This run uses the IHP SG13G2 PDK with a modified .lib file. The gates' delay, capacitance and power values were changed, so the results differ from those of the original IHP SG13G2. The other PDK files (.lef, .gds, wire RC) are unchanged.

## config.mk

```make
export PLATFORM = ihp-sg13g2
export DESIGN_NAME = iram_boot_ctrl
export DESIGN_NICKNAME = d
export VERILOG_FILES = /design/src/rtl/hrm_boot_pkg.sv /design/src/rtl/boot_timer.sv /design/src/rtl/iram_boot_ctrl.sv
export SDC_FILE = /design/constraint.sdc
export NUM_CORES = 1
export LEC_CHECK = 0
export BUFFER_PORTS_ARGS = -buffer_cell sg13g2_buf_2
export CORE_ASPECT_RATIO = 0.7
export CORE_MARGIN = 22
export CORE_UTILIZATION = 50
export CTS_CLUSTER_SIZE = 4
export DETAILED_ROUTE_END_ITERATION = 8
export GPL_TIMING_DRIVEN = 0
export LIB_FILES = /design/modified/sg13g2_stdcell_typ_1p20V_25C.lib
export PLACE_DENSITY = 0.69
export SETUP_SLACK_MARGIN = 0.3
export SLEW_MARGIN = 20
export SYNTH_ARGS = -nofsm -noshare
export SYNTH_HDL_FRONTEND = slang
export SYNTH_HIERARCHICAL = 1
export SYNTH_SLANG_ARGS = --single-unit
export TNS_END_PERCENT = 30
```

## constraint.sdc

```tcl
create_clock -name CLK -period 5.65 [get_ports CLK]
set_input_delay 0.2825 -clock CLK [delete_from_list [all_inputs] [get_ports CLK]]
set_output_delay 0.2825 -clock CLK [all_outputs]
set_load 0.02 [all_outputs]
```

## src/rtl/hrm_boot_pkg.sv

```systemverilog
// hrm_boot_pkg
//   Shared definitions for the HRM IRAM boot loader: FSM state encoding,
//   default frame header byte, maximum frame length and the small helpers
//   used by the checksum and word-count logic.
package hrm_boot_pkg;

  typedef enum logic [2:0] {
    ST_IDLE  = 3'd0,
    ST_COUNT = 3'd1,
    ST_HI    = 3'd2,
    ST_LO    = 3'd3,
    ST_CSUM  = 3'd4,
    ST_RUN   = 3'd5,
    ST_ERR   = 3'd6
  } boot_state_t;

  localparam logic [7:0]  HDR_DEFAULT = 8'hA5;
  localparam int unsigned MAX_WORDS   = 128;

  // Running frame checksum: plain XOR over every data byte.
  function automatic logic [7:0] csum_step(input logic [7:0] acc, input logic [7:0] data);
    return acc ^ data;
  endfunction

  // A count byte of zero encodes a full 128-word image.
  function automatic logic [7:0] decode_count(input logic [7:0] n);
    return (n == 8'd0) ? 8'(MAX_WORDS) : n;
  endfunction

endpackage

```

## src/rtl/boot_timer.sv

```systemverilog
// boot_timer
//   Idle-cycle watchdog for an in-progress boot frame.
//   Ports:
//     CLK     - system clock
//     RESET   - asynchronous active-high reset
//     CLEAR   - restart the count (a byte was accepted this cycle)
//     ENABLE  - count only while high; held at zero otherwise
//     EXPIRED - high in the cycle whose rising edge brings the count to TIMEOUT
module boot_timer #(
  parameter int unsigned TIMEOUT = 1000000
) (
  input  logic CLK,
  input  logic RESET,
  input  logic CLEAR,
  input  logic ENABLE,
  output logic EXPIRED
);

  localparam int unsigned      CNT_W = $clog2(TIMEOUT + 1);
  localparam logic [CNT_W-1:0] LIMIT = CNT_W'(TIMEOUT);
  localparam logic [CNT_W-1:0] LAST  = CNT_W'(TIMEOUT - 1);

  logic [CNT_W-1:0] cnt_r;

  // Flag is combinational so the FSM leaves on the same edge the count hits TIMEOUT.
  assign EXPIRED = ENABLE && !CLEAR && (cnt_r == LAST);

  // Idle counter: cleared on accepted bytes or when disabled, saturates at TIMEOUT.
  always_ff @(posedge CLK or posedge RESET) begin
    if (RESET) begin
      cnt_r <= {CNT_W{1'b0}};
    end else if (CLEAR || !ENABLE) begin
      cnt_r <= {CNT_W{1'b0}};
    end else if (cnt_r != LIMIT) begin
      cnt_r <= cnt_r + CNT_W'(1);
    end else begin
      cnt_r <= cnt_r;
    end
  end

endmodule

```

## src/rtl/iram_boot_ctrl.sv

```systemverilog
// iram_boot_ctrl
//   Loads the HRM CPU's 128x16 instruction RAM from a framed byte stream
//   (HDR, N, 2N data bytes high-first, XOR checksum) and holds the CPU in
//   reset until a frame completes with a good checksum.
//   Ports:
//     CLK, RESET             - clock, asynchronous active-high reset
//     RX_DATA/VALID/READY    - host byte link (byte taken on VALID && READY)
//     BOOT_REQ               - reload request, honoured in RUN or ERR only
//     IRAM_WE/WADDR/WDATA    - registered IRAM write port, one pulse per word
//     CPU_RESET              - CPU held in reset while high
//     LOAD_DONE / LOAD_ERR   - frame loaded OK / frame rejected
//     WORDS                  - words written in the current or last frame
module iram_boot_ctrl
  import hrm_boot_pkg::*;
#(
  parameter int unsigned TIMEOUT = 1000000,
  parameter logic [7:0]  HDR     = HDR_DEFAULT
) (
  input  logic        CLK,
  input  logic        RESET,
  input  logic [7:0]  RX_DATA,
  input  logic        RX_VALID,
  output logic        RX_READY,
  input  logic        BOOT_REQ,
  output logic        IRAM_WE,
  output logic [6:0]  IRAM_WADDR,
  output logic [15:0] IRAM_WDATA,
  output logic        CPU_RESET,
  output logic        LOAD_DONE,
  output logic        LOAD_ERR,
  output logic [7:0]  WORDS
);

  boot_state_t state_r;
  boot_state_t state_s;

  logic        frame_s;
  logic        rx_ready_s;
  logic        accept_s;
  logic        timeout_s;

  logic [7:0]  n_r;
  logic [7:0]  hi_r;
  logic [7:0]  acc_r;
  logic [7:0]  words_r;
  logic [6:0]  addr_r;
  logic [6:0]  waddr_r;
  logic [15:0] wdata_r;
  logic        we_r;
  logic        cpu_reset_r;
  logic        load_done_r;
  logic        load_err_r;

  // Ready depends on state only, so BOOT_REQ in RUN/ERR can never race a byte.
  assign frame_s    = (state_r == ST_COUNT) || (state_r == ST_HI) ||
                      (state_r == ST_LO)    || (state_r == ST_CSUM);
  assign rx_ready_s = frame_s || (state_r == ST_IDLE);
  assign accept_s   = RX_VALID && rx_ready_s;

  boot_timer #(
    .TIMEOUT (TIMEOUT)
  ) u_timer (
    .CLK     (CLK),
    .RESET   (RESET),
    .CLEAR   (accept_s),
    .ENABLE  (frame_s),
    .EXPIRED (timeout_s)
  );

  // FSM state register.
  always_ff @(posedge CLK or posedge RESET) begin
    if (RESET) begin
      state_r <= ST_IDLE;
    end else begin
      state_r <= state_s;
    end
  end

  // FSM next-state decode; a frame-state timeout overrides byte handling.
  always_comb begin
    state_s = state_r;
    case (state_r)
      ST_IDLE: begin
        if (accept_s && (RX_DATA == HDR)) state_s = ST_COUNT;
        else                              state_s = ST_IDLE;
      end
      ST_COUNT: begin
        if (timeout_s)     state_s = ST_ERR;
        else if (accept_s) state_s = ST_HI;
        else               state_s = ST_COUNT;
      end
      ST_HI: begin
        if (timeout_s)     state_s = ST_ERR;
        else if (accept_s) state_s = ST_LO;
        else               state_s = ST_HI;
      end
      ST_LO: begin
        if (timeout_s) begin
          state_s = ST_ERR;
        end else if (accept_s) begin
          // words_r counts words already written, so +1 is the word being finished.
          if ((words_r + 8'd1) == n_r) state_s = ST_CSUM;
          else                         state_s = ST_HI;
        end else begin
          state_s = ST_LO;
        end
      end
      ST_CSUM: begin
        if (timeout_s) begin
          state_s = ST_ERR;
        end else if (accept_s) begin
          if (RX_DATA == acc_r) state_s = ST_RUN;
          else                  state_s = ST_ERR;
        end else begin
          state_s = ST_CSUM;
        end
      end
      ST_RUN: begin
        if (BOOT_REQ) state_s = ST_IDLE;
        else          state_s = ST_RUN;
      end
      ST_ERR: begin
        if (BOOT_REQ) state_s = ST_IDLE;
        else          state_s = ST_ERR;
      end
      default: begin
        state_s = ST_IDLE;
      end
    endcase
  end

  // Frame datapath, IRAM write port and status outputs (status follows next state).
  always_ff @(posedge CLK or posedge RESET) begin
    if (RESET) begin
      n_r         <= 8'd0;
      hi_r        <= 8'd0;
      acc_r       <= 8'd0;
      words_r     <= 8'd0;
      addr_r      <= 7'd0;
      waddr_r     <= 7'd0;
      wdata_r     <= 16'd0;
      we_r        <= 1'b0;
      cpu_reset_r <= 1'b1;
      load_done_r <= 1'b0;
      load_err_r  <= 1'b0;
    end else begin
      we_r        <= 1'b0;
      cpu_reset_r <= (state_s != ST_RUN);
      load_done_r <= (state_s == ST_RUN);
      load_err_r  <= (state_s == ST_ERR);
      if (accept_s) begin
        case (state_r)
          ST_COUNT: begin
            n_r     <= decode_count(RX_DATA);
            acc_r   <= 8'd0;
            addr_r  <= 7'd0;
            words_r <= 8'd0;
          end
          ST_HI: begin
            hi_r  <= RX_DATA;
            acc_r <= csum_step(acc_r, RX_DATA);
          end
          ST_LO: begin
            acc_r   <= csum_step(acc_r, RX_DATA);
            wdata_r <= {hi_r, RX_DATA};
            waddr_r <= addr_r;
            we_r    <= 1'b1;
            addr_r  <= addr_r + 7'd1;
            words_r <= words_r + 8'd1;
          end
          default: begin
            n_r <= n_r;
          end
        endcase
      end
    end
  end

  assign RX_READY   = rx_ready_s;
  assign IRAM_WE    = we_r;
  assign IRAM_WADDR = waddr_r;
  assign IRAM_WDATA = wdata_r;
  assign CPU_RESET  = cpu_reset_r;
  assign LOAD_DONE  = load_done_r;
  assign LOAD_ERR   = load_err_r;
  assign WORDS      = words_r;

endmodule

```

## ihp-sg13g2_excerpts/config.mk

```make
# Excerpt of ihp-sg13g2/config.mk
# A value set with ?= is a default, which the design's own settings replace.
export DONT_USE_CELLS += \
sg13g2_lgcp_1 \
sg13g2_sighold \
sg13g2_slgcp_1 \
sg13g2_dfrbp_2
export MIN_ROUTING_LAYER    ?= Metal2
export MAX_ROUTING_LAYER    ?= Metal5
```

## ihp-sg13g2_excerpts/tech.lef

```lef
# Excerpt of ihp-sg13g2/lef/sg13g2_tech.lef
LAYER Metal1
  TYPE ROUTING ;
  DIRECTION HORIZONTAL ;
  PITCH 0.42 ;
  WIDTH 0.16 ;
END Metal1
LAYER Metal2
  TYPE ROUTING ;
  DIRECTION VERTICAL ;
  PITCH 0.48 ;
  WIDTH 0.20 ;
END Metal2
LAYER Metal3
  TYPE ROUTING ;
  DIRECTION HORIZONTAL ;
  PITCH 0.42 ;
  WIDTH 0.20 ;
END Metal3
LAYER Metal4
  TYPE ROUTING ;
  DIRECTION VERTICAL ;
  PITCH 0.48 ;
  WIDTH 0.20 ;
END Metal4
LAYER Metal5
  TYPE ROUTING ;
  DIRECTION HORIZONTAL ;
  PITCH 0.42 ;
  WIDTH 0.20 ;
END Metal5
# Excerpt of ihp-sg13g2/lef/sg13g2_stdcell.lef
SITE CoreSite
  CLASS CORE ;
  SIZE 0.48 BY 3.78 ;
END CoreSite
```

## ihp-sg13g2_excerpts/setRC.tcl

```tcl
# Excerpt of ihp-sg13g2/setRC.tcl
# kohm/um and pF/um, for estimates until the routed wires are extracted.
set_layer_rc -layer Metal2 -resistance 2.53519E-03 -capacitance 1.69121E-04
set_layer_rc -layer Metal3 -resistance 1.54329E-03 -capacitance 1.82832E-04
set_layer_rc -layer Metal4 -resistance 6.31424E-04 -capacitance 1.66454E-04
set_layer_rc -layer Metal5 -resistance 6.84051E-04 -capacitance 8.57431E-05
set_wire_rc -signal -resistance 2.07259E-03 -capacitance 1.73072E-04
set_wire_rc -clock -resistance 2.48603E-03 -capacitance 1.44812E-04
```

## ihp-sg13g2_excerpts/modified/cells.lib

```liberty
/* modified .lib (not the original values) */
/* Excerpt of the modified library that the flow read. Cells: for some kinds of gate, the type with
   the most instances after synthesis (run 1). Some cells of the worst setup path after synthesis
   (run 1) are included. Delay tables are given for some arcs of that path, cut to the rows and
   columns near its slews and loads. The other tables are samples, cut to their first index points.
   Other cells, attributes and tables are omitted. */
/* /design/modified/sg13g2_stdcell_typ_1p20V_25C.lib (modified) */
library (sg13g2_stdcell_typ_1p20V_25C) {
  delay_model : table_lookup;
  capacitive_load_unit (1,pf);
  leakage_power_unit : "1pW";
  time_unit : "1ns";
  voltage_unit : "1V";
  input_threshold_pct_fall : 50;
  input_threshold_pct_rise : 50;
  nom_voltage : 1.2;
  output_threshold_pct_fall : 50;
  output_threshold_pct_rise : 50;
  slew_lower_threshold_pct_fall : 20;
  slew_lower_threshold_pct_rise : 20;
  slew_upper_threshold_pct_fall : 80;
  slew_upper_threshold_pct_rise : 80;
  power_lut_template (POWER_7x7ds1) {
    variable_1 : input_transition_time;
    variable_2 : total_output_net_capacitance;
  }
  lu_table_template (TIMING_DELAY_7x7ds1) {
    variable_1 : input_net_transition;
    variable_2 : total_output_net_capacitance;
  }
  power_lut_template (passive_POWER_7x1ds1) {
    variable_1 : input_transition_time;
  }
  cell (sg13g2_a22oi_1) {
    area : 10.8486;
    cell_leakage_power : 112.481;
    pin (Y) {
      direction : "output";
      function : "!((A1*A2)+(B1*B2))";
      timing () {
        related_pin : "A1";
        timing_sense : negative_unate;
        timing_type : combinational;
        cell_rise (TIMING_DELAY_7x7ds1) {
          index_1 ("0.0186, 0.0966");
          index_2 ("0.001, 0.0234");
          values ( \
            "0.05029, 0.172562", \
            "0.076286, 0.203536" \
          );
        }
      }
    }
    pin (A1) {
      direction : "input";
      capacitance : 0.00307257;
    }
    pin (A2) {
      direction : "input";
      capacitance : 0.00306473;
    }
    pin (B1) {
      direction : "input";
      capacitance : 0.00300749;
    }
    pin (B2) {
      direction : "input";
      capacitance : 0.00298524;
    }
  }
  cell (sg13g2_and2_1) {
    area : 9.072;
    cell_leakage_power : 199.535;
    pin (X) {
      direction : "output";
      function : "(A*B)";
      timing () {
        related_pin : "B";
        timing_sense : positive_unate;
        timing_type : combinational;
        cell_rise (TIMING_DELAY_7x7ds1) {
          index_1 ("0.0966, 0.174, 0.3294");
          index_2 ("0.001, 0.0234");
          values ( \
            "0.0997464, 0.167986", \
            "0.120403, 0.189816", \
            "0.150199, 0.222086" \
          );
        }
      }
    }
    pin (A) {
      direction : "input";
      capacitance : 0.0029748;
    }
    pin (B) {
      direction : "input";
      capacitance : 0.00296726;
    }
  }
  cell (sg13g2_buf_1) {
    area : 7.2576;
    cell_leakage_power : 141.206;
    pin (X) {
      direction : "output";
      function : "A";
      timing () {
        related_pin : "A";
        timing_sense : positive_unate;
        timing_type : combinational;
        cell_fall (TIMING_DELAY_7x7ds1) {
          index_1 ("0.0186, 0.0966, 0.174");
          index_2 ("0.0234, 0.039, 0.0648");
          values ( \
            "0.100339, 0.13278, 0.186156", \
            "0.132186, 0.164689, 0.218108", \
            "0.152022, 0.184625, 0.238187" \
          );
        }
      }
    }
    pin (A) {
      direction : "input";
      capacitance : 0.00296504;
    }
  }
  cell (sg13g2_dfrbpq_1) {
    area : 48.9888;
    cell_leakage_power : 633.04;
    pin (Q) {
      direction : "output";
      function : "IQ";
      timing () {
        related_pin : "CLK";
        timing_sense : non_unate;
        timing_type : rising_edge;
        cell_fall (TIMING_DELAY_7x7ds1) {
          index_1 ("0.0186, 0.0966");
          index_2 ("0.001, 0.0234");
          values ( \
            "0.138857, 0.188206", \
            "0.172705, 0.222168" \
          );
        }
      }
    }
    pin (CLK) {
      direction : "input";
      capacitance : 0.0034344;
      internal_power () {
        rise_power (passive_POWER_7x1ds1) {
          index_1 ("0.0186, 0.0966");
          values ( \
            "0.0130352, 0.0125794" \
          );
        }
      }
    }
    pin (D) {
      direction : "input";
      capacitance : 0.00176033;
    }
    pin (RESET_B) {
      direction : "input";
      capacitance : 0.00630746;
    }
    ff (IQ,IQN) {
      clear : "RESET_B'";
      clocked_on : "CLK";
      next_state : "D";
    }
  }
  cell (sg13g2_inv_1) {
    area : 5.4432;
    cell_leakage_power : 49.7725;
    pin (Y) {
      direction : "output";
      function : "!(A)";
      timing () {
        related_pin : "A";
        timing_sense : negative_unate;
        timing_type : combinational;
        cell_rise (TIMING_DELAY_7x7ds1) {
          index_1 ("0.0186, 0.0966, 0.174");
          index_2 ("0.001, 0.0234, 0.039");
          values ( \
            "0.0322866, 0.133288, 0.201175", \
            "0.0625384, 0.199985, 0.270577", \
            "0.0776511, 0.252817, 0.331642" \
          );
        }
      }
    }
    pin (A) {
      direction : "input";
      capacitance : 0.00355564;
    }
  }
  cell (sg13g2_mux2_1) {
    area : 18.144;
    cell_leakage_power : 216.778;
    pin (X) {
      direction : "output";
      function : "(!S*A0)+(S*A1)";
      timing () {
        related_pin : "A0";
        timing_sense : positive_unate;
        timing_type : combinational;
        cell_rise (TIMING_DELAY_7x7ds1) {
          index_1 ("0.0186, 0.0966");
          index_2 ("0.001, 0.0234, 0.039");
          values ( \
            "0.099536, 0.188509, 0.244435", \
            "0.144279, 0.233672, 0.289719" \
          );
        }
      }
      internal_power () {
        related_pin : "S";
        rise_power (POWER_7x7ds1) {
          index_1 ("0.0186, 0.0966");
          index_2 ("0.001, 0.0234");
          values ( \
            "0.0169736, 0.0176853", \
            "0.0168028, 0.0174784" \
          );
        }
      }
    }
    pin (A0) {
      direction : "input";
      capacitance : 0.00364252;
    }
    pin (A1) {
      direction : "input";
      capacitance : 0.00377884;
    }
    pin (S) {
      direction : "input";
      capacitance : 0.00661591;
    }
  }
  cell (sg13g2_nand2b_1) {
    area : 9.072;
    cell_leakage_power : 200.644;
    pin (Y) {
      direction : "output";
      function : "!(!A_N*B)";
    }
    pin (A_N) {
      direction : "input";
      capacitance : 0.00217491;
    }
    pin (B) {
      direction : "input";
      capacitance : 0.00293461;
    }
  }
  cell (sg13g2_nand4_1) {
    area : 10.8864;
    pin (Y) {
      direction : "output";
      function : "!(A*B*C*D)";
      timing () {
        related_pin : "D";
        timing_sense : negative_unate;
        timing_type : combinational;
        cell_fall (TIMING_DELAY_7x7ds1) {
          index_1 ("0.0966, 0.174, 0.3294, 0.6408");
          index_2 ("0.001, 0.0234");
          values ( \
            "0.158839, 0.423378", \
            "0.18469, 0.457617", \
            "0.222635, 0.516862", \
            "0.273946, 0.61667" \
          );
        }
      }
    }
    pin (A) {
      direction : "input";
      capacitance : 0.0027849;
    }
    pin (B) {
      direction : "input";
      capacitance : 0.00292003;
    }
    pin (C) {
      direction : "input";
      capacitance : 0.0029382;
    }
    pin (D) {
      direction : "input";
      capacitance : 0.00290936;
    }
  }
  cell (sg13g2_nor2_1) {
    area : 7.2576;
    cell_leakage_power : 121.898;
    pin (Y) {
      direction : "output";
      function : "!(A+B)";
    }
    pin (A) {
      direction : "input";
      capacitance : 0.0031319;
    }
    pin (B) {
      direction : "input";
      capacitance : 0.00300663;
    }
  }
  cell (sg13g2_nor2b_1) {
    area : 9.072;
    pin (Y) {
      direction : "output";
      function : "!(A+!B_N)";
      timing () {
        related_pin : "B_N";
        timing_sense : positive_unate;
        timing_type : combinational;
        cell_rise (TIMING_DELAY_7x7ds1) {
          index_1 ("0.0186, 0.0966, 0.174");
          index_2 ("0.001, 0.0234, 0.039");
          values ( \
            "0.0977712, 0.276351, 0.398472", \
            "0.143383, 0.3223, 0.444796", \
            "0.172705, 0.351867, 0.474319" \
          );
        }
      }
    }
    pin (A) {
      direction : "input";
      capacitance : 0.00301118;
    }
    pin (B_N) {
      direction : "input";
      capacitance : 0.00233391;
    }
  }
  cell (sg13g2_nor4_1) {
    area : 10.8864;
    pin (Y) {
      direction : "output";
      function : "!(A+B+C+D)";
      timing () {
        related_pin : "A";
        timing_sense : negative_unate;
        timing_type : combinational;
        cell_rise (TIMING_DELAY_7x7ds1) {
          index_1 ("0.0186, 0.0966, 0.174");
          index_2 ("0.001, 0.0234");
          values ( \
            "0.157583, 0.520339", \
            "0.191979, 0.555795", \
            "0.214896, 0.582056" \
          );
        }
      }
    }
    pin (A) {
      direction : "input";
      capacitance : 0.00307635;
    }
    pin (B) {
      direction : "input";
      capacitance : 0.00309309;
    }
    pin (C) {
      direction : "input";
      capacitance : 0.0030615;
    }
    pin (D) {
      direction : "input";
      capacitance : 0.00291757;
    }
  }
  cell (sg13g2_o21ai_1) {
    area : 9.072;
    cell_leakage_power : 155.767;
    pin (Y) {
      direction : "output";
      function : "!((A1+A2)*B1)";
      timing () {
        related_pin : "A2";
        timing_sense : negative_unate;
        timing_type : combinational;
        cell_rise (TIMING_DELAY_7x7ds1) {
          index_1 ("0.0186, 0.0966");
          index_2 ("0.001, 0.0234");
          values ( \
            "0.0672564, 0.248819", \
            "0.101082, 0.289791" \
          );
        }
      }
    }
    pin (A1) {
      direction : "input";
      capacitance : 0.00350641;
    }
    pin (A2) {
      direction : "input";
      capacitance : 0.00347422;
    }
    pin (B1) {
      direction : "input";
      capacitance : 0.00333802;
    }
  }
  cell (sg13g2_or3_1) {
    area : 12.7008;
    cell_leakage_power : 124.361;
    pin (X) {
      direction : "output";
      function : "(A+B+C)";
      timing () {
        related_pin : "A";
        timing_sense : positive_unate;
        timing_type : combinational;
        cell_rise (TIMING_DELAY_7x7ds1) {
          index_1 ("0.0186, 0.0966, 0.174");
          index_2 ("0.001, 0.0234, 0.039");
          values ( \
            "0.0587463, 0.120299, 0.160075", \
            "0.0959522, 0.157864, 0.197604", \
            "0.121247, 0.184153, 0.223858" \
          );
        }
      }
    }
    pin (A) {
      direction : "input";
      capacitance : 0.00332061;
    }
    pin (B) {
      direction : "input";
      capacitance : 0.00323537;
    }
    pin (C) {
      direction : "input";
      capacitance : 0.00307594;
    }
  }
  cell (sg13g2_xnor2_1) {
    area : 14.5152;
    cell_leakage_power : 210.348;
    pin (Y) {
      direction : "output";
      function : "!(A^B)";
      timing () {
        related_pin : "A";
        timing_sense : non_unate;
        timing_type : combinational;
        cell_rise (TIMING_DELAY_7x7ds1) {
          index_1 ("0.0186, 0.0966");
          index_2 ("0.001, 0.0234, 0.039");
          values ( \
            "0.0511323, 0.17523, 0.259766", \
            "0.0770215, 0.205468, 0.290346" \
          );
        }
      }
      internal_power () {
        related_pin : "B";
        rise_power (POWER_7x7ds1) {
          index_1 ("0.0186, 0.0966, 0.174");
          index_2 ("0.001, 0.0234, 0.039");
          values ( \
            "0.0143979, 0.0143381, 0.0140114", \
            "0.0137876, 0.014073, 0.0140036", \
            "0.0137977, 0.0140982, 0.0139987" \
          );
        }
      }
    }
    pin (A) {
      direction : "input";
      capacitance : 0.00652128;
    }
    pin (B) {
      direction : "input";
      capacitance : 0.00590244;
    }
  }
}
```

# results with the modified .lib
## After elaboration in Yosys (flattened, before gate mapping)

Cells that the tools add are included.

| word-level totals | value |
|---|---|
| word-level logic and storage cells | 75 |
| output and inout bits | 36 |
| bits in registers | 89 |
| bits of input ports | 12 |

| cells by class | value |
|---|---|
| reduce and logical (&&, ||, !) cells | 22 |
| $add $sub $neg | 3 |
| mux-type cells | 22 |
| equality and inequality tests | 14 |
| bitwise logic cells | 1 |

Operators by type and width:

| kind | count |
|---|---|
| $mux W20 | 2 |
| $pmux W8 S2 | 2 |
| $mux W3 | 9 |
| $pmux W3 S7 | 1 |
| $add A20 B1 Y20 const B | 1 |
| $eq A20 B20 Y1 const B | 1 |
| $ne A20 B20 Y1 const B | 1 |
| $eq A8 B8 Y1 | 2 |
| $eq A3 B3 Y1 const B | 5 |
| $pmux W7 S2 | 1 |
| $reduce_and A2 Y1 | 5 |
| $add A8 B1 Y8 const B | 1 |
| $eq A8 B8 Y1 const B | 1 |
| $logic_not A8 Y1 | 1 |
| $mux W8 | 1 |
| $xor A8 B8 Y8 | 1 |
| $add A7 B1 Y7 const B | 1 |
| $eq A3 B2 Y1 const B | 2 |
| $reduce_bool A2 Y1 | 3 |
| $logic_or A1 B1 Y1 | 5 |
| $logic_and A1 B1 Y1 | 4 |
| $mux W1 | 4 |
| $mux W2 | 2 |
| $eq A3 B1 Y1 const B | 1 |
| other kinds (4) | 5 |

## Depth between registers and ports, before layout

Gate-level depths: netlist (run 1).

| logic depth | value |
|---|---|
| depth after elaboration | 12 |
| gate-level depth with buffers | 10 |
| mapped depth without buffers | 9 |

## Hierarchy

The synthesis (run 1) kept the hierarchy.

By module, submodules not included:

| module | cells an instance | seq. area each (µm²) | instances | area an instance (µm²) |
|---|---|---|---|---|
| iram_boot_ctrl | 306 | 3,380.2 | 1 | 5,983.4 |
| boot_timer | 114 | 979.8 | 1 | 1,945.0 |

## Worst setup path before layout (run 1)

No wires, ideal clock.

| timing | value |
|---|---|
| path type | register to register |
| start | reg state_r[0] |
| end | reg cpu_reset_r (netlist: CPU_RESET) |
| buffers on the path | 1 |
| period minus slack after synthesis | 1.910 ns |
| data required time | 5.530 ns |
| slack | 3.740 ns |
| setup time | 0.120 ns |
| data arrival time | 1.791 ns |
| cell stages (with the launch flop) | 11 |
| cell sequence | dfrbpq_1 -> buf_1 -> o21ai_1 -> and2_1 -> nand2b_1 -> nor2_1 -> and2_1 -> nor4_1 -> nand4_1 -> nand3_1 -> nor2b_1 |

| between the ends | value |
|---|---|
| cells in the longest elaborated chain, start to end | 12 |
| elaborated cells on any way between the ends | 27 |
| classes of those cells | eq/ne (7); mux (10); reduce/logical (10) |

Ends and longest elaborated chain:

| item | RTL line | source |
|---|---|---|
| start, declared | iram_boot_ctrl.sv:34 | `boot_state_t state_r;` |
| start signal, assigned | iram_boot_ctrl.sv:75 | `state_r <= state_s;` |
| $eq A3 B1 Y1 / $eq A3 B2 Y1 (equally long branches) | iram_boot_ctrl.sv:55 | `assign frame_s = (state_r == ST_COUNT) \|\| (state_r == ST_HI) \|\|` |
| $logic_or A1 B1 Y1 (2 in a row) | iram_boot_ctrl.sv:55 |  |
| $logic_or A1 B1 Y1 | iram_boot_ctrl.sv:56 | `(state_r == ST_LO) \|\| (state_r == ST_CSUM);` |
| $logic_or A1 B1 Y1 (*) | iram_boot_ctrl.sv:57 | `assign rx_ready_s = frame_s \|\| (state_r == ST_IDLE);` |
| via RX_READY | iram_boot_ctrl.sv:23 | `output logic RX_READY,` |
| $logic_and A1 B1 Y1 (*) | iram_boot_ctrl.sv:58 | `assign accept_s = RX_VALID && rx_ready_s;` |
| via accept_s | iram_boot_ctrl.sv:39 | `logic accept_s;` |
| $logic_not A1 Y1 (*) | boot_timer.sv:26 | `assign EXPIRED = ENABLE && !CLEAR && (cnt_r == LAST);` |
| $logic_and A1 B1 Y1 (*) (2 in a row) | boot_timer.sv:26 |  |
| via timeout_s | iram_boot_ctrl.sv:40 | `logic timeout_s;` |
| $mux W3 (on tied branches) | -- |  |
| $pmux W3 S7 (*) | iram_boot_ctrl.sv:82 | `case (state_r)` |
| via state_s[0] | iram_boot_ctrl.sv:35 | `boot_state_t state_s;` |
| $ne A3 B3 Y1 (*) | iram_boot_ctrl.sv:148 | `cpu_reset_r <= (state_s != ST_RUN);` |
| end signal, assigned | iram_boot_ctrl.sv:148 |  |
| end, declared | iram_boot_ctrl.sv:50 | `logic cpu_reset_r;` |

Mark *: on every way through the listed nets, which the timed path passes. The rest lies on a longest branch.
A chain may end at the register's enable or synchronous reset.

## Worst setup path in the final report (run 1)

| timing | value |
|---|---|
| start | reg state_r[1] |
| end | reg cpu_reset_r (netlist: CPU_RESET) |

| between the ends | value |
|---|---|
| cells in the longest elaborated chain, start to end | 12 |
| elaborated cells on any way between the ends | 27 |
| classes of those cells | eq/ne (7); mux (10); reduce/logical (10) |

Ends and longest elaborated chain:

| item | RTL line | source |
|---|---|---|
| $eq A3 B1 Y1 / $eq A3 B2 Y1 (equally long branches) | iram_boot_ctrl.sv:55 |  |
| $logic_or A1 B1 Y1 (2 in a row) | iram_boot_ctrl.sv:55 |  |
| $logic_or A1 B1 Y1 (*) | iram_boot_ctrl.sv:56 |  |
| via frame_s | iram_boot_ctrl.sv:37 | `logic frame_s;` |
| $logic_or A1 B1 Y1 | iram_boot_ctrl.sv:57 |  |
| $logic_and A1 B1 Y1 | iram_boot_ctrl.sv:58 |  |
| $logic_not A1 Y1 | boot_timer.sv:26 |  |
| $logic_and A1 B1 Y1 (*) (2 in a row) | boot_timer.sv:26 |  |
| via timeout_s | iram_boot_ctrl.sv:40 |  |
| $mux W3 (on tied branches) | -- |  |
| $pmux W3 S7 (*) | iram_boot_ctrl.sv:82 |  |
| via state_s[0] | iram_boot_ctrl.sv:35 |  |
| $ne A3 B3 Y1 (*) | iram_boot_ctrl.sv:148 |  |

Marked as above.

## Use of the excerpt's cells after synthesis (run 1)

Cells by type:

| cell | count | area of all instances (µm²) |
|---|---|---|
| dfrbpq_1 | 89 | 4,360.0 |
| mux2_1 | 40 | 725.8 |
| o21ai_1 | 34 | 308.4 |
| nor2_1 | 28 | 203.2 |
| xnor2_1 | 22 | 319.3 |
| inv_1 | 22 | 119.8 |
| nand2b_1 | 19 | 172.4 |
| nand4_1 | 17 | 185.1 |
| a22oi_1 | 12 | 130.2 |
| nor2b_1 | 12 | 108.9 |
| buf_1 | 12 | 87.1 |
| and2_1 | 8 | 72.6 |
| nor4_1 | 6 | 65.3 |
| or3_1 | 4 | 50.8 |
| types not in the excerpt (21) | 95 | 1,019.7 |
| total | 420 | 7,928.5 |

## Slew, load and delay along the worst setup path after synthesis (run 1)

No wires, ideal clock.

| launch | value |
|---|---|
| path type | register to register |
| clock arrival at the launching flip-flop | 0.0000 ns |

Arcs:

| cell | timing arc | edges | slew at the input (ns) | fanout | output load (pF) | cell delay (ns) | output arrival (ns) |
|---|---|---|---|---|---|---|---|
| dfrbpq_1 | CLK to Q | rise to fall | 0.0000 | 3 | 0.0080 | 0.1462 | 0.1462 |
| buf_1 | A to X | fall to fall | 0.0311 | 10 | 0.0298 | 0.1188 | 0.2651 |
| o21ai_1 | A2 to Y | fall to rise | 0.0921 | 2 | 0.0230 | 0.2843 | 0.5494 |
| and2_1 | B to X | rise to rise | 0.2979 | 2 | 0.0050 | 0.1568 | 0.7062 |
| nand2b_1 | A_N to Y | rise to rise | 0.0402 | 3 | 0.0091 | 0.1242 | 0.8303 |
| nor2_1 | B to Y | rise to fall | 0.0812 | 1 | 0.0029 | 0.0613 | 0.8916 |
| and2_1 | B to X | fall to fall | 0.0402 | 7 | 0.0218 | 0.1216 | 1.0133 |
| nor4_1 | A to Y | fall to rise | 0.0743 | 2 | 0.0066 | 0.2735 | 1.2868 |
| nand4_1 | D to Y | rise to fall | 0.2443 | 1 | 0.0028 | 0.2242 | 1.5110 |
| nand3_1 | C to Y | fall to rise | 0.1268 | 3 | 0.0065 | 0.1304 | 1.6415 |
| nor2b_1 | B_N to Y | rise to rise | 0.0962 | 1 | 0.0018 | 0.1491 | 1.7906 |

| at the end point | value |
|---|---|
| data arrival time | 1.7906 ns |
| data required time | 5.5302 ns |
| slack | 3.7396 ns |

# results with the modified .lib
==> results.json, run 1 <==
{
  "seq_area_frac_synth_pct": 55.0,
  "syn_area_per_cell_um2": 18.9,
  "finalSetupTns_ns": 0,
  "outcome": "finished with violations",
  "cts_max_level": 4,
  "power.leakage_nw": 610,
  "grt_pass1_wl_um": 22600,
  "root_buffer": "buf_8",
  "final_cell_mix": "dfrbpq_1, buf_2, mux2_1",
  "hold_buffers": 0,
  "grt_pass1_vias": 3519,
  "max_stage_delay_ns": 0.36,
  "slew_headroom_pct": 77.7,
  "core.rowCount": 27,
  "skew_ns": 0.0155,
  "rsz0062_at_grt": "false",
  "drv_fanout": 1,
  "crit_chain": "buf_1, buf_1, nor2_1, xnor2_1, nand2b_1, nor2_1, and2_1, nor4_1, nand4_1, nand3_1, nor2b_1",
  "grtUsageTotal_pct": 6.78,
  "hp-class": "in -> reg",
  "critPathMaxFanout": 8,
  "syn_area_mm2": 0.00793,
  "cts_tree": "done",
  "whs_path_depth": 3,
  "cp.depth": 11,
  "synth_cells": 420,
  "cts_setup_buffers": 0,
  "arrival_ns": 2.48,
  "wl_metal2_um": 7020,
  "pin_count": 48,
  "worst_pin_slew_ns": 0.560,
  "die_width_um": 195,
  "start_util_pct": 51.7,
  "hold_viol": 0,
  "cts_resized": 0,
  "drv_slew": 0,
  "grt-ovfl-total": 0,
  "end_kind": "flip-flop",
  "critPathRequiredTime_ns": 5.83,
  "powerDensity_mw_per_mm2": 320,
  "cts_buffers": 17,
  "ant_nets": 0,
  "wl_metal3_um": 7000,
  "first_pass_iters": 4,
  "die_y_um": 149,
  "wl_metal4_um": 238,
  "critPathTopFamily": "simple AND/OR/NAND/NOR gates",
  "fin_crit_sh_pct": 40.7,
  "num_vias": 3311,
  "final_common_cell": "dfrbpq_1",
  "grt_max_degree": 17,
  "dp_hpwl_um": 10700,
  "clk_latency_ns": 0.32,
  "clock_sinks": 89,
  "finalSetupViolations": 0,
  "dr.first_iter.drc_count": 145,
  "crit_slowest_cell": "nor4_1",
  "drive_gt1_share_pct": 14.7,
  "die_area_mm2": 0.0291,
  "reg2reg_depth": 11,
  "area_growth_pct": 17.6,
  "synth_cell_types": 35,
  "violations": "fanout limit",
  "synth_seq_cells": 89,
  "pre_cts_ws_ns": 3.41,
  "dp_cells": 492,
  "final_net_count": 523,
  "fmax_mhz": 435,
  "clk_pin_slew_ns": 0.03,
  "vias_per_cell": 6.42,
  "critPathBufInv": 2,
  "maxCapViolations": 0,
  "worst_slack_ns": 3.35,
  "diodes": 0,
  "final.min_clock_period_ns": 2.30,
  "drc": 0,
  "place_congestion": 0.514,
  "antenna_found_initial": 0,
  "io_buffers": 47,
  "tap_cells": 0,
  "core-area_mm2": 0.0153,
  "cp-start-kind": "flip-flop",
  "synth_nets": 432,
  "clockBufferDepth": 2,
  "final_cells": 516,
  "wire_per_inst_um": 27.7,
  "max-vdd-ir-drop_mv": 2.58,
  "crit_type": "reg -> reg",
  "drt_wl_total_um": 14300,
  "yosys_warnings": 4
}
-- stage by stage --
step	util (%)	total power (W)	hold slack [ns]	cell area (µm²)
after floorplan	-	0.00195	0.276	7930
final	60.8	0.00298	0.221	9320
after global routing	60.8	0.00308	0.224	9320
after CTS	60.8	0.00300	0.211	9320
after detailed placement	55.7	0.00215	0.300	8540
after global placement	54.5	0.00212	0.284	8360
-- state kept, by name, indices dropped and copies added (netlist names) --
name and flops:
CPU_RESET 1, IRAM_WADDR 7, IRAM_WDATA 16, IRAM_WE 1
LOAD_DONE 1, LOAD_ERR 1, WORDS 8, acc_r 8
addr_r 7, hi_r 8, n_r 8, state_r 3
u_timer/cnt_r 20
-- path summary, 6_finish.rpt --
path | startpoint | endpoint | slack [ns]
worst max-delay path | state_r[1]$_DFF_PP0_ | CPU_RESET$_DFF_PP1_ | 3.35
worst min-delay path | RX_DATA[7] | n_r[7]$_DFFE_PP0P_ | 0.22
worst max register to register | state_r[1]$_DFF_PP0_ | CPU_RESET$_DFF_PP1_ | 3.35
worst min register to register | n_r[7]$_DFFE_PP0P_ | n_r[7]$_DFFE_PP0P_ | 0.31
max in group asynchronous | RESET | IRAM_WDATA[7]$_DFFE_PP0P_ | 4.52
min in group asynchronous | RESET | u_timer/cnt_r[8]$_DFFE_PP0P_ | 0.37
-- report_power, final --
part | internal (W) | switching [W]
clock | 0.000606 | 0.000236
combinational | 0.000420 | 0.000290
sequential | 0.00133 | 0.000103
total | 0.00235 | 0.000629
-- cells in the mapped netlist (all sizes together) --
master	number	area [µm²]
or3	5	65.3
and4	3	43.5
xnor2	22	319
nor2	28	203
o21ai	34	308
a22oi	12	130
inv	23	127
nor2b	13	122
xor2	12	174
and2	8	72.6
nand4	17	185
or4	5	76.2
mux2	41	746
or2	2	18.1
nor4	7	87.1
nand2	19	145
nand2b	19	172
buf	14	105
a21oi	10	90.7
and3	3	38.1
nand3b	2	25.4
nand3	14	127
a21o	3	38.1
nor3	14	134
a221oi	1	14.5
dfrbpq	89	4360
-- per-layer routing --
metal / part of all wire (%) / track usage, % / vias to the layer above
Metal1: - / - / 1728
Metal2: 49 / 15.9 / 1521
Metal3: 49 / 11.7 / 57
Metal4: 1.7 / 0 / 5
Metal5: 0.24 / 0 / -
-- worst register-to-register path, stage delays in order (launching register included) --
cell and delay (ns):
dfrbpq_1 0.16, buf_1 0.09, buf_1 0.17, nor2_1 0.28
xnor2_1 0.11, nand2b_1 0.12, nor2_1 0.08, and2_1 0.16
nor4_1 0.36, nand4_1 0.26, nand3_1 0.18, nor2b_1 0.19
-- kinds of logic (layout without fill, tap and decap cells) --
family,after synthesis,count (layout),share of synthesized area [%]
simple gates,159,159,19.1
flops,89,89,55.0
compound gates,60,60,7.34
mux,41,41,9.41
buf+inv,37,133,2.93
xor+xnor,34,34,6.22
-- final cells by class --
type                       count  area [µm²]
clock inverter                 7        38.1
inverter                      23         127
buffer                        14         105
sequential                    89        4360
multi-input combinational    294        3340
fill                         769        6010
timing repair buffer          72         608
clock buffer                  17         749
No activity file was read; power rests on OpenSTA's default activity.
==> inputs of run 2 (changes only) <==
clock period = 2.4 ns   (was 5.65 ns; I/O delays follow)
# results with the modified .lib
==> run 2 against run 1 <==
  * The run still ends with fanout limit unresolved
  * Utilization up 0.27 points
  * Worst hold slack worse by 0.16 ns
  * Combinational power is 140% higher
  * Critical path depth shrank 5
  * Sequential power grew 130%
  * Die area unchanged
  * Fmax grew 14%
  * Via count rose by 1.1%
  * Power up 140%
  * Count of clock-buffer cells in the layout stayed put
  * Clock power increased by 140%
  * Register-to-register slack worse by 3.0 ns
  * Critical endpoint is now state_r[2]$_DFF_PP0_
  * Highest routed layer is now Metal4
==> results.json, run 2 (synthesis gave the netlist of run 1 again) <==
{
  "final_cells": 517,
  "drc": 0,
  "cts_buffers": 17,
  "final_core_util_pct": 61.1,
  "rsz0062_at_grt": "true",
  "dp_hpwl_um": 10700,
  "grt_pass1_wl_um": 22500,
  "die_area_mm2": 0.0291,
  "grtUsageTotal_pct": 6.78,
  "antenna_found_initial": 0,
  "max-vdd-ir-drop_mv": 9.73,
  "clk_latency_ns": 0.31,
  "finalSetupTns_ns": 0,
  "clock_sinks": 89,
  "clockBufferDepth": 2,
  "cts_max_level": 4,
  "pre_cts_ws_ns": 0.134,
  "grt-ovfl-total": 0,
  "hold_path_startpoint": "RX_DATA[7]",
  "critPathMaxFanout": 7,
  "hold_viol": 0,
  "io_buffers": 47,
  "grt_max_degree": 17,
  "wire_per_inst_um": 27.7,
  "cts_tree": "done",
  "core.rowCount": 27,
  "crit_type": "reg -> reg",
  "pin_count": 48,
  "final.min_clock_period_ns": 2.02,
  "fmax_mhz": 496,
  "timing.rr.start": "WORDS[3]$_DFFE_PP0P_",
  "tap_cells": 0,
  "area_growth_pct": 18.1,
  "ant_nets": 0,
  "start_util_pct": 51.7,
  "num_vias": 3347,
  "startpoint": "WORDS[3]$_DFFE_PP0P_",
  "skew_ns": 0.00498,
  "diodes": 0,
  "grt_pass1_vias": 3530,
  "final_common_cell": "dfrbpq_1",
  "powerDensity_mw_per_mm2": 753,
  "dp_cells": 491,
  "die_y_um": 149,
  "die_width_um": 195,
  "finalSetupViolations": 0,
  "slew_headroom_pct": 77.9,
  "violations": "fanout limit",
  "end_kind": "flip-flop",
  "power.leakage_nw": 602,
  "crit_chain": "nand3_1, nor3_2, mux2_1, nand4_1, nor2b_1, o21ai_1",
  "max_stage_delay_ns": 0.39,
  "crit_slowest_cell": "nand3_1",
  "clk_pin_slew_ns": 0.03,
  "arrival_ns": 2.20,
  "stdcell_area_mm2": 0.00937,
  "critPathRequiredTime_ns": 2.58,
  "root_buffer": "buf_8",
  "worst_slack_ns": 0.382,
  "fin_crit_sh_pct": 84.1,
  "largest_reg_flops": 20,
  "vias_per_cell": 6.47,
  "final_net_count": 524,
  "drv_fanout": 1,
  "cp-start-kind": "flip-flop",
  "first_pass_iters": 4,
  "core-area_mm2": 0.0153,
  "final_cell_mix": "dfrbpq_1, buf_2, mux2_1",
  "hold_buffers": 0,
  "drv_slew": 0,
  "worst_pin_slew_ns": 0.555,
  "dr.first_iter.drc_count": 115,
  "drive_gt1_share_pct": 16.6,
  "top_register": "u_timer/cnt_r",
  "hp-class": "in -> reg",
  "drt_wl_total_um": 14300,
  "maxCapViolations": 0,
  "place_congestion": 0.503,
  "place_area_mm2": 0.00853,
  "outcome": "finished with violations"
}
[run 2: repair_timing]
| action | 4_1_cts | 5_1_grt |
|---|---|---|
| gates resized for setup | 3 | 6 |
| setup buffers | 1 | 1 |
| pin swaps | 1 | 4 |
| setup endpoints to repair | 3 | 20 |
[run 2: layout make-up]
| cell class | instances | area [µm²] |
|---|---|---|
| inverter | 23 | 129 |
| clock buffer | 17 | 749 |
| multi-input combinational | 294 | 3360 |
| fill | 779 | 5970 |
| clock inverter | 7 | 38.1 |
| timing repair buffer | 73 | 622 |
| sequential | 89 | 4360 |
| buffer | 14 | 105 |
[run 2: worst paths after layout]
check / end / slack, ns / cells after the start
min: n_r[7]$_DFFE_PP0P_ / 0.06 / 3
min in group asynchronous: u_timer/cnt_r[18]$_DFFE_PP0P_ / 0.23 / 3
max: state_r[2]$_DFF_PP0_ / 0.38 / 6
min reg2reg: WORDS[0]$_DFFE_PP0P_ / 0.29 / 1
max reg2reg: state_r[2]$_DFF_PP0_ / 0.38 / 6
max in group asynchronous: IRAM_WDATA[0]$_DFFE_PP0P_ / 1.55 / 5
[run 2: metrics by stage]
step           hold slack (ns)  total power [W]
3_5_place_dp             0.286          0.00507
6_report                0.0641          0.00705
5_1_grt                 0.0687          0.00728
3_3_place_gp             0.292          0.00498
4_1_cts                 0.0578          0.00707
2_1_floorplan            0.243          0.00457
[run 2: power by group]
part | internal [W] | switching [W]
logic | 0.00100 | 0.000704
clock network | 0.00142 | 0.000552
registers | 0.00312 | 0.000240
[run 2: critical path, delay by kind of cell (launching register included)]
| family | cells | cell delay (ns) |
|---|---|---|
| compound gates | 1 | 0.13 |
| flops | 1 | 0.23 |
| mux | 1 | 0.23 |
| simple gates | 4 | 1.28 |
[run 2: routing by layer]
metal,vias up,GRT usage [%],routed length (µm)
Metal4,0,0,204
Metal2,1545,15.9,7120
Metal5,-,0,0
Metal3,67,11.7,7000
Metal1,1735,-,-
